--- config.mk ---
export PLATFORM = asap7
export DESIGN_NAME = repne_ctrl_ex
export DESIGN_NICKNAME = d
export VERILOG_FILES = /design/src/rtl/repne_ctrl_ex.sv
export SDC_FILE = /design/constraint.sdc
export NUM_CORES = 1
export LEC_CHECK = 0
export BUFFER_PORTS_ARGS = -buffer_cell BUFx4_ASAP7_75t_R
export CORE_MARGIN = 1
export CORE_UTILIZATION = 56
export CORNER = TC
export CTS_CLUSTER_DIAMETER = 10
export DETAILED_ROUTE_END_ITERATION = 10
export GPL_TIMING_DRIVEN = 0
export PLACE_DENSITY = 0.92
export SLEW_MARGIN = 10
export SYNTH_ARGS = -nofsm -noshare
export SYNTH_HDL_FRONTEND = slang
export SYNTH_SLANG_ARGS = --single-unit
--- constraint.sdc ---
# times in ps, capacitances in fF
create_clock -name CLK -period 384 [get_ports CLK]
set_input_delay 19.2 -clock CLK [delete_from_list [all_inputs] [get_ports CLK]]
set_output_delay 19.2 -clock CLK [all_outputs]
set_load 1 [all_outputs]
--- src/rtl/repne_ctrl_ex.sv ---
// REPNE CMPS execute-stage sequencer: tracks ECX across first/second uop pairs and pulses loop terminate.
// Optional iteration cap enabled by defining REPNE_ITER_LIMIT_EN.
module repne_ctrl_ex #(
    parameter int unsigned COUNT_W  = 32,
    parameter int unsigned MAX_ITER = 65535
) (
    input  logic               CLK,
    input  logic               RST,
    input  logic               EX_V,
    input  logic               EX_d2_repne_wb,
    input  logic               CS_IS_CMPS_FIRST_UOP_ALL,
    input  logic               CS_IS_CMPS_SECOND_UOP_ALL,
    input  logic [COUNT_W-1:0] EX_C,
    input  logic               alu32_zf,
    input  logic               WB_stall,
    input  logic               EX_flush,
    output logic [COUNT_W-1:0] saved_count,
    output logic               repne_busy,
    output logic               wb_repne_terminate_all,
    output logic               seq_err,
    output logic [15:0]        iter_count
);

    localparam int unsigned ITER_W = 16;

`ifdef REPNE_ITER_LIMIT_EN
    localparam logic LIMIT_EN = 1'b1;
`else
    localparam logic LIMIT_EN = 1'b0;
`endif

    typedef enum logic [1:0] {
        IDLE        = 2'b00,
        WAIT_SECOND = 2'b01,
        WAIT_FIRST  = 2'b10,
        TERM        = 2'b11
    } state_t;

    state_t              state, state_nx;
    logic [COUNT_W-1:0]  count_nx;
    logic [ITER_W-1:0]   iter_nx;
    logic                err_nx;
    logic                acc_first, acc_second;
    logic [COUNT_W-1:0]  cnt_dec;
    logic [ITER_W-1:0]   iter_inc;
    logic                limit_hit;

    assign acc_first  = EX_V & EX_d2_repne_wb & CS_IS_CMPS_FIRST_UOP_ALL  & ~WB_stall;
    assign acc_second = EX_V & EX_d2_repne_wb & CS_IS_CMPS_SECOND_UOP_ALL & ~WB_stall;

    assign cnt_dec   = saved_count - COUNT_W'(1);
    assign iter_inc  = (iter_count == {ITER_W{1'b1}}) ? iter_count : iter_count + ITER_W'(1);
    assign limit_hit = LIMIT_EN && (iter_inc == ITER_W'(MAX_ITER));

    // Next-state and next-value logic; flush beats acceptance, stall freezes everything else.
    always_comb begin
        state_nx = state;
        count_nx = saved_count;
        iter_nx  = iter_count;
        err_nx   = seq_err;
        if (EX_flush) begin
            state_nx = IDLE;
            iter_nx  = '0;
        end else if (!WB_stall) begin
            case (state)
                IDLE: begin
                    if (acc_first) begin
                        iter_nx = '0;
                        if (EX_C == '0) begin
                            state_nx = TERM;
                            count_nx = '0;
                        end else begin
                            state_nx = WAIT_SECOND;
                            count_nx = EX_C;
                        end
                    end else if (acc_second) begin
                        err_nx = 1'b1;
                    end
                end
                WAIT_SECOND: begin
                    if (acc_second) begin
                        count_nx = cnt_dec;
                        iter_nx  = iter_inc;
                        if (cnt_dec == '0 || alu32_zf || limit_hit) state_nx = TERM;
                        else                                        state_nx = WAIT_FIRST;
                    end else if (acc_first) begin
                        err_nx = 1'b1;
                    end
                end
                WAIT_FIRST: begin
                    if (acc_first)       state_nx = WAIT_SECOND;
                    else if (acc_second) err_nx   = 1'b1;
                end
                TERM: state_nx = IDLE;
                default: state_nx = IDLE;
            endcase
        end
    end

    // State and registered outputs; busy/terminate are decoded from the next state so they stay registered.
    always_ff @(posedge CLK) begin
        if (RST) begin
            state                  <= IDLE;
            saved_count            <= '0;
            iter_count             <= '0;
            seq_err                <= 1'b0;
            repne_busy             <= 1'b0;
            wb_repne_terminate_all <= 1'b0;
        end else begin
            state                  <= state_nx;
            saved_count            <= count_nx;
            iter_count             <= iter_nx;
            seq_err                <= err_nx;
            repne_busy             <= (state_nx != IDLE);
            wb_repne_terminate_all <= (state_nx == TERM);
        end
    end

endmodule
Word level (Yosys, flattened, before mapping)
Index checks and enable logic that the tools add are counted.
{ "word_totals": {"ff_bits": 53, "latchBits": 0, "ramBits": 0, "rom_bits": 0, "input_bits": 41, "wordCells": 60, "memories": 0} }
{ "classes": {"add_sub_neg": 2, "multipliers": 0, "div": 0, "magnitude_cmp": 0, "n_eq_ne": 12, "n_shift": 0, "muxes": 21, "n_bitwise": 7, "reduce_logical": 12} }
{ "ops": {"columns": ["cell", "count"], "rows": [
  ["2-to-1 mux 32 bit", 3],
  ["zero test 32 bit", 2],
  ["case mux 32 bit (2 select lines)", 1],
  ["2-to-1 mux 16 bit", 3],
  ["case mux 16 bit (2 select lines)", 1],
  ["subtractor 32 x 1 -> 32 bit (second input constant)", 1],
  ["adder 16 x 1 -> 16 bit (second input constant)", 1],
  ["== test 16 bit (second input constant)", 1],
  ["2-to-1 mux 2 bit", 6],
  ["!= test 2 bit (second input constant)", 6],
  ["AND reduction 5 bit", 2],
  ["case mux 2 bit (4 select lines)", 1],
  ["AND reduction 7 bit", 1],
  ["== test 2 bit (second input constant)", 3],
  ["nonzero test 2 bit", 3],
  ["AND 1 bit", 5],
  ["2-to-1 mux 1 bit", 5],
  ["OR reduction 2 bit", 2],
  ["== test 2 x 1 -> 1 bit (second input constant)", 1],
  ["zero test 2 bit", 1],
  ["!= test 2 x 1 -> 1 bit (second input constant)", 1],
  ["inverter 1 bit", 2],
  ["case mux 1 bit (2 select lines)", 1],
  ["logical OR 1 bit", 1]
]} }

Logic depth before layout (Yosys ltp)
Gate-level depths: netlist of the first run.
{ "logic_depth": {"word_depth": 9, "mapped_depth": 9, "mapped_depth_nobuf": 7} }

Worst setup path before layout of the first run
OpenSTA, ideal clock, no wires.
{ "synth_timing": {"path_type": "reg2reg", "startpoint": "register saved_count[14]", "endpoint": "register wb_repne_terminate_all", "setup_time_ps": 21.2, "arrival_time_ps": 333.0, "path_slack_ps": 29.8, "path_stages_with_launch": 9, "n_path_buf": 1, "synth_period_minus_slack_ps": 354.2, "path_cell_list": "DFFHQNx1 AND4x2 AND5x2 BUFx6f AND2x2 XNOR2x2 OR5x1 OA31x2 NOR3x1"} }
{ "synth_via": {"elab_chain_cells": 9} }
{ "synth_lines": {"columns": ["element", "line", "rtl"], "rows": [
  ["start, declared", "17", "output logic [COUNT_W-1:0] saved_count,"],
  ["start signal, assigned", "111", "saved_count <= count_nx;"],
  ["subtractor 32 x 1 -> 32 bit", "51", "assign cnt_dec = saved_count - COUNT_W'(1);"],
  ["zero test 32 bit", "84", "if (cnt_dec == '0 || alu32_zf || limit_hit) state_nx = TERM;"],
  ["logical OR 1 bit", "84", null],
  ["2-to-1 mux 1 bit", "84", null],
  ["2-to-1 mux 2 bit", "81", "if (acc_second) begin"],
  ["case mux 2 bit (4 select lines)", "65", "case (state)"],
  ["2-to-1 mux 2 bit", "64", "end else if (!WB_stall) begin"],
  ["2-to-1 mux 2 bit", "61", "if (EX_flush) begin"],
  ["== test 2 bit", "115", "wb_repne_terminate_all <= (state_nx == TERM);"],
  ["end signal, assigned", "115", null],
  ["end, declared", "19", "output logic wb_repne_terminate_all,"]
]} }
Every way passes these cells.
A chain may end at the register's enable or synchronous reset.

Final worst setup path of the first run
{ "layout_timing": {"startpoint": "register saved_count[15]", "endpoint": "register wb_repne_terminate_all"} }
Same word-level chain as after synthesis.

==> results.cfg, run 1 <==
[status]
outcome = finished clean

[clock_network]
clock-root-buffer = BUFx2
clock_sink_count = 53
clk_latency_ps = 64
clk_pin_slew_ps = 56
cts_tree = built
cts.htree.levels = 2
clock_path_buffers = 2
numCtsBuffers = 5

[synth]
synthCells = 465
syn_nets = 506
avgSynthCellArea_um2 = 0.1169
ys_ff_latch = 53
synth-main-ff-cell = DFFHQNx1
synth_comb_area_leader = simple AND/OR/NAND/NOR gates
synth_compound_area_frac = 0.2569
synth.distinct_cells = 36
yosys_warnings = 1
yosysTopAreaCell = DFFHQNx1
yosys.area_share.simple = 0.3199
synthArstFlopShare = 0
synth.top_cells.by_area = DFFHQNx1 (28%), AO21x1 (6.8%), OA21x2 (6.2%), AND2x2 (5.5%), AND3x1 (5.0%)
synth.most_common_cell = INVx1
synthesis.area_um2 = 54.37
synthAdderAreaFrac = 0
synth_xor_area_frac = 0.04720
seq_area_frac_synth = 0.2843
synth_top_area_frac = 0.2843
ys_top_cells_by_count = INVx1 (61), DFFHQNx1 (53), AO21x1 (42)

[setup_path]
crit_path_end = wb_repne_terminate_all
slowest_delay_ps = 80
r2r_setup_slack_ps = 5
r2r_cells = 8
end_kind = flop
required_ps = 437
arrival_ps = 432
crit_start = saved_count[15]
cp-start-kind = flop
crit_cells = 8
critical_path.cell_chain = AND4x2, AND5x2, BUFx6f, AND2x2, XNOR2x2, OR5x1, OA31x2, NOR3x1
rr_startpoint = saved_count[15]
path_delay_family = simple AND/OR/NAND/NOR gates
crit_slowest_cell = DFFHQNx1
worstSetupPathType = flop to flop
reg2reg_to = wb_repne_terminate_all
crit_buf_inv = 1
crit_path_max_fanout = 10

[sta]
finalSetupViolations = 0
rsz0062_at_grt = no
slew_violations = 0
fmax_mhz = 2639
clock_skew_ps = 8.406
fin_setup_tns_ps = 0
post-route-period-util = 0.9868
relSlewSlack = 0.7629
hold_viol = 0
tightest_slew_ps = 75.88
fin_crit_ps = 378.9

[detailed_routing]
drt_first_pass_iters = 4
ant_nets = 0
wire_per_inst_um = 2.204
drt_iter0_markers = 124
drcViolationCount = 0
avgViaCountPerCell = 7.600
vias = 5039
finalWirelength_um = 1461

[global_route]
grt_max_degree = 18
track_usage = 0.1246
grt_pass1_vias = 4591
overflow = 0
grt_pass1_wl_um = 2224

[power]
powerDensity_nw_per_um2 = 5017
peakVddDrop_uv = 2550
total_power_mw = 0.3454
leakagePower_nw = 77.01

[job]
maxCapViolCount = 0

[finish]
drive_gt1_frac = 0.4687
nets = 631
syn_to_final_growth_pct = 26.66
finalInstanceArea_um2 = 68.86
fin_util = 0.7248
n_antenna_cell = 0
multi_input_area_um2 = 33.93
seqCellArea_um2 = 15.47
nFillCells = 466

[die]
pin_count = 92
die_h_um = 11.85
start_util = 0.5723
core.rowCount = 36
core-area_um2 = 95.00
die-area_um2 = 140.5
die_w_um = 11.85

[placed_design]
place_area_um2 = 65.65
place_hpwl_um = 1100
gp_congestion = 0.5836
io_buffers = 90

[hold_path]
min_path_type = primary input to flop
hold_depth = 4
==> layer usage <==
layer / vias up / GRT usage / wire (um)
M1: 1863 / - / -
M2: 2625 / 0.2630 / 464
M3: 481 / 0.2708 / 732
M4: 67 / 0.03722 / 209
M5: 3 / 0.03163 / 53
M6: 0 / 0 / 1
M7: - / 0 / 0
==> registers in the layout, indices dropped and copies added, names as in the netlist <==
signal	flops
seq_err	1
repne_busy	1
state	2
saved_count	32
wb_repne_terminate_all	1
iter_count	16
==> worst reg2reg max path: cells and delay by family (launching register included) <==
family                    cells  stage delay, ps
DFF                           1              80
buffers and inverters         1              26
AOI/OAI and AO/OA             1              31
xor gates and xnor gates      1              35
and+or+nand+nor               5             197
==> where the power goes <==
group / internal (mW) / switching (mW)
sequential: 0.164 / 0.00146
combinational: 0.0462 / 0.0338
clock: 0.0421 / 0.0583
==> timing repair <==
item / 4_1_cts / 5_1_grt
setup buffers: 2 / 9
setup endpoints to repair: 1 / 1
hold buffers: 17 / 0
gates resized for setup: 1 / 1
hold endpoints to repair: 14 / 0
==> worst min-delay path by stage <==
stage | start | to | slack, ps
final | EX_C[16] | saved_count[16] | 2
after floorplan | WB_stall | seq_err | 31
after detailed placement | RST | saved_count[16] | 48
after CTS | EX_C[16] | saved_count[16] | 1
after global placement | RST | saved_count[16] | 46
after global routing | EX_C[16] | saved_count[16] | 0.2
==> placed cells by master (no fill, tap or decap), types with 3 or more instances in the layout <==
cell type and n:
AO21x1 42, OR5x1 5, BUFx4 90, OR4x1 11, OR3x1 12, NAND2x1 13
OAI21x1 11, AND5x1 7, AND3x1 31, NOR2x1 25, AND2x2 34, OR2x2 17
DFFHQNx1 52, OA211x2 16, AO22x1 4, AOI21x1 13, AND5x2 3, BUFx3 13
XNOR2x2 16, AND4x1 11, INVx1 61, OA21x2 33, BUFx2 44, NAND3x1 4
==> metrics by stage <==
step / cells / worst slack, ps / hold WS, ps
after floorplan: 465 / 29.82 / 31.09
after global placement: 627 / 7.500 / 46.24
after detailed placement: 627 / 5.616 / 47.55
after CTS: 654 / 2.785 / 1.487
after global routing: 663 / 2.322 / 0.1714
final: 663 / 5.085 / 1.762
==> kinds of logic after synthesis <==
logic type / Yosys count
simple gates: 178
compound gates: 130
buf+inv: 88
flops: 53
xor+xnor: 16
==> final cells by class <==
cell class / count / area share
Buffer: 27 / 0.03388
Clock buffer: 6 / 0.01165
Clock inverter: 2 / 0.002541
Inverter: 61 / 0.03875
Multi-Input combinational cell: 324 / 0.4927
Sequential cell: 53 / 0.2246
Tap cell: 72 / 0.03049
Timing Repair Buffer: 118 / 0.1654
Power figures use the tool's default switching activity.
==> run 2: changes to the inputs <==
CTS_CLUSTER_SIZE = 28   (was not set)
PLACE_DENSITY = not set   (was 0.92)
PLACE_DENSITY_LB_ADDON = 0.15   (was not set)
==> results.cfg, run 2 (synthesis gave the netlist of run 1 again) <==
[status]
outcome = complete, but fails checks
violations = negative hold slack

[clock_network]
cts.htree.levels = 2
clock-root-buffer = BUFx2
cts_tree = built
clk_pin_slew_ps = 54
clock_path_buffers = 2
clk_latency_ps = 64
cts_resized = 0
numCtsBuffers = 5
clock_sink_count = 53

[placed_design]
place_inst = 627
io_buffers = 90
place_hpwl_um = 1099
gp_congestion = 0.5747

[global_route]
overflow = 0
grt_max_degree = 17
grt_pass1_wl_um = 2225
track_usage = 0.1262
grt_pass1_vias = 4685

[power]
pwr-share-clk = 0.294
powerDensity_nw_per_um2 = 4999
leakagePower_nw = 77.80
swShare = 0.2641
p_comb_frac = 0.230
peakVddDrop_uv = 2247
switchingPower_mw = 0.09137
total_power_mw = 0.3460
p_int_mw = 0.2546
seqPwrFrac = 0.476

[finish]
fin_util = 0.7285
largest_reg_flops = 32
layout_common_cells = BUFx4 (90), INVx1 (61), DFFHQNx1 (53)
reg_top3 = saved_count x32, iter_count x16, state x2
n_antenna_cell = 0
syn_to_final_growth_pct = 27.30
layout_commonest_cell = BUFx4
nets = 635
fin_cells = 667
top_register = saved_count
drive_gt1_frac = 0.4706

[sta]
clock_skew_ps = 6.855
fin_crit_ps = 382.0
slew_violations = 0
hold-worst-slack_ps = -0.5198
relSlewSlack = 0.7528
post-route-period-util = 0.9948
finalSetupViolations = 0
hold_viol = 1
fmax_mhz = 2618
tightest_slew_ps = 79.12

[detailed_routing]
avgViaCountPerCell = 7.426
drt_first_pass_iters = 4
vias = 4953
drt_iter0_markers = 97
drcViolationCount = 0
ant_nets = 0
finalWirelength_um = 1449
wire_per_inst_um = 2.172

[setup_path]
arrival_ps = 429
required_ps = 431
worstSetupPathType = flop to flop
slowest_delay_ps = 76
crit_slowest_cell = DFFHQNx1
path_delay_family = simple AND/OR/NAND/NOR gates
crit_path_max_fanout = 10
end_kind = flop
crit_buf_inv = 1
cp-start-kind = flop
critical_path.cell_chain = AND5x2, AND3x1, BUFx2, XNOR2x2, OR2x2, OR5x1, OA31x2, NOR3x1

[die]
die_h_um = 11.85
core-area_um2 = 95.00
pin_count = 92
die_w_um = 11.85
core.rowCount = 36
die-area_um2 = 140.5
start_util = 0.5723

[job]
maxCapViolCount = 0

[hold_path]
min_path_type = primary input to flop
-- run 2: through the flow --
| stage | cell area, um2 | setup WS [ps] | setup TNS [ps] |
|---|---|---|---|
| 2_1_floorplan | 54.37 | 29.82 | 0 |
| 3_3_place_gp | 65.65 | 5.289 | 0 |
| 3_5_place_dp | 65.65 | 2.287 | 0 |
| 4_1_cts | 68.04 | 1.203 | 0 |
| 5_1_grt | 69.21 | -0.7898 | -0.7898 |
| 6_report | 69.21 | 1.989 | 0 |
-- run 2: final timing paths --
check | cells past startpoint | from | to | slack (ps)
worst max-delay path | 8 | saved_count[2] | wb_repne_terminate_all | 2
worst min-delay path | 4 | EX_C[8] | saved_count[8] | -0.5
worst max register to register | 8 | saved_count[2] | wb_repne_terminate_all | 2
worst min register to register | 1 | saved_count[16] | saved_count[16] | 66
-- run 2: worst min-delay path: stages --
cell and delay [ps]:
BUFx4 22, AO21x1 21, NAND2x1 11, AOI21x1 10
-- run 2: repair_timing --
action,in CTS,in global routing
hold endpoints to repair,10,4
hold buffers,12,4
setup endpoints to repair,1,1
setup buffers,6,10
pin swaps,0,0
-- run 2: layout make-up --
type	count	area, um2
inverters	61	2.668
clock inverters	1	0.07290
flip-flops and latches	53	15.45
multi-input cells	324	33.93
repair buffers	122	11.75
well taps	72	2.100
plain buffers	27	2.318
fillers	569	25.79
clock buffers	7	0.9185
-- run 2: layer usage --
| metal | track usage | wire, um | vias to the layer above |
|---|---|---|---|
| M7 | 0 | 0 | - |
| M6 | 0 | 0 | 0 |
| M5 | 0.03886 | 55 | 0 |
| M4 | 0.04187 | 200 | 70 |
| M3 | 0.2623 | 709 | 450 |
| M2 | 0.2714 | 484 | 2562 |
| M1 | - | - | 1871 |
-- run 2: power by group through the flow --
stage               registers, mW  clock network, mW  logic [mW]
detailed placement          0.173                  0      0.0752
finish                      0.165              0.102      0.0796
global placement            0.173                  0      0.0748
global route                0.165              0.106      0.0820
floorplan                   0.172                  0      0.0546
CTS                         0.165              0.101      0.0777
==> run 3: changes to the inputs <==
CORE_UTILIZATION = 60   (was 56)
clock period = 470 ps   (was 384 ps; I/O delays follow)
==> results.cfg, run 3 (synthesis gave the netlist of run 1 again) <==
[status]
outcome = finished clean

[global_route]
overflow = 0
grt_max_degree = 16
grt_pass1_vias = 4579
grt_pass1_wl_um = 2237
track_usage = 0.1299

[sta]
fmax_mhz = 2565
hold_viol = 0
post-route-period-util = 0.8295
finalSetupViolations = 0
relSlewSlack = 0.7497
slew_violations = 0
fin_crit_ps = 389.9
clock_skew_ps = 7.207
fin_setup_tns_ps = 0
tightest_slew_ps = 80.08
rsz0062_at_grt = no
hold-worst-slack_ps = 2.859

[clock_network]
clock-root-buffer = BUFx2
clock_path_buffers = 2
clock_sink_count = 53
cts_setup_buffers = 0
clk_latency_ps = 61
cts_resized = 0
cts.htree.levels = 2
numCtsBuffers = 5
clk_pin_slew_ps = 51
cts_tree = built
cts_hold_buf = 5

[finish]
drive_gt1_frac = 0.4454
top_register = saved_count
layout_common_cells = BUFx4 (90), INVx1 (61), DFFHQNx1 (53)
layout_commonest_cell = BUFx4
nets = 608
largest_reg_flops = 32
n_antenna_cell = 0
reg_top3 = saved_count x32, iter_count x16, state x2
syn_to_final_growth_pct = 22.69

[setup_path]
worstSetupPathType = flop to flop
cp-start-kind = flop
critical_path.cell_chain = AND5x1, AND3x1, BUFx2, XNOR2x2, OR2x2, OR5x1, OA31x2, NOR3x1
crit_path_max_fanout = 10
arrival_ps = 434
required_ps = 515
end_kind = flop
crit_slowest_cell = DFFHQNx1
slowest_delay_ps = 82

[power]
powerDensity_nw_per_um2 = 4035
total_power_mw = 0.2692
peakVddDrop_uv = 1726
leakagePower_nw = 73.36

[detailed_routing]
drt_iter0_markers = 66
avgViaCountPerCell = 7.712
vias = 4905
ant_nets = 0
drcViolationCount = 0
m4_length_um = 219
wire_per_inst_um = 2.283
m3_length_um = 705
drt-m2-wl_um = 475
finalWirelength_um = 1452
drt_first_pass_iters = 4

[placed_design]
place_hpwl_um = 1110
io_buffers = 90
gp_congestion = 0.5716

[die]
start_util = 0.6267
core.rowCount = 34
die_w_um = 11.52
pin_count = 92
core-area_um2 = 86.75
die_h_um = 11.52
die-area_um2 = 132.7

[job]
maxCapViolCount = 0

[hold_path]
min_path_type = primary input to flop
==> run 3: critical path, delay by kind of cell, from the launching register on <==
family | cells | cell delay [ps]
buf+inv | 1 | 34
simple gates | 5 | 183
flops | 1 | 82
xor+xnor | 1 | 41
compound gates | 1 | 31
==> run 3: metal layers <==
layer / part of all wire / up-vias / GRT usage
M1: - / 1817 / -
M2: 0.33 / 2563 / 0.2912
M3: 0.49 / 459 / 0.2697
M4: 0.15 / 66 / 0.03796
M5: 0.035 / 0 / 0.03091
M6: 0 / 0 / 0
M7: 0 / - / 0
==> run 3: area by class of cell <==
type / count / area [um2]
multi-input combinational: 324 / 33.93
fill: 486 / 20.05
sequential: 53 / 15.45
timing repair buffer: 95 / 9.550
inverter: 61 / 2.668
buffer: 27 / 2.318
tap: 68 / 1.983
clock buffer: 8 / 0.8019
==> run 3: path summary, 6_finish.rpt <==
check,startpoint,end,slack (ps),cells after the start
max,saved_count[8],wb_repne_terminate_all,80,8
min,EX_C[11],saved_count[11],3,4
max reg2reg,saved_count[8],wb_repne_terminate_all,80,8
min reg2reg,seq_err,seq_err,53,1
==> run 3: metrics by stage <==
step	worst slack, ps	instances	area (um2)	utilization
after global routing	71.03	636	66.70	0.7689
after CTS	82.91	636	66.70	0.7689
final	80.14	636	66.70	0.7689
after global placement	93.49	623	65.54	0.7555
after detailed placement	92.01	623	65.54	0.7555
after floorplan	115.8	465	54.37	-
==> run 3: where the power goes <==
part | internal [mW] | switching, mW | total, mW
Sequential | 0.134 | 0.00133 | 0.135
Clock | 0.0275 | 0.0436 | 0.0711
Combinational | 0.0362 | 0.0269 | 0.0632
Total | 0.197 | 0.0719 | 0.269
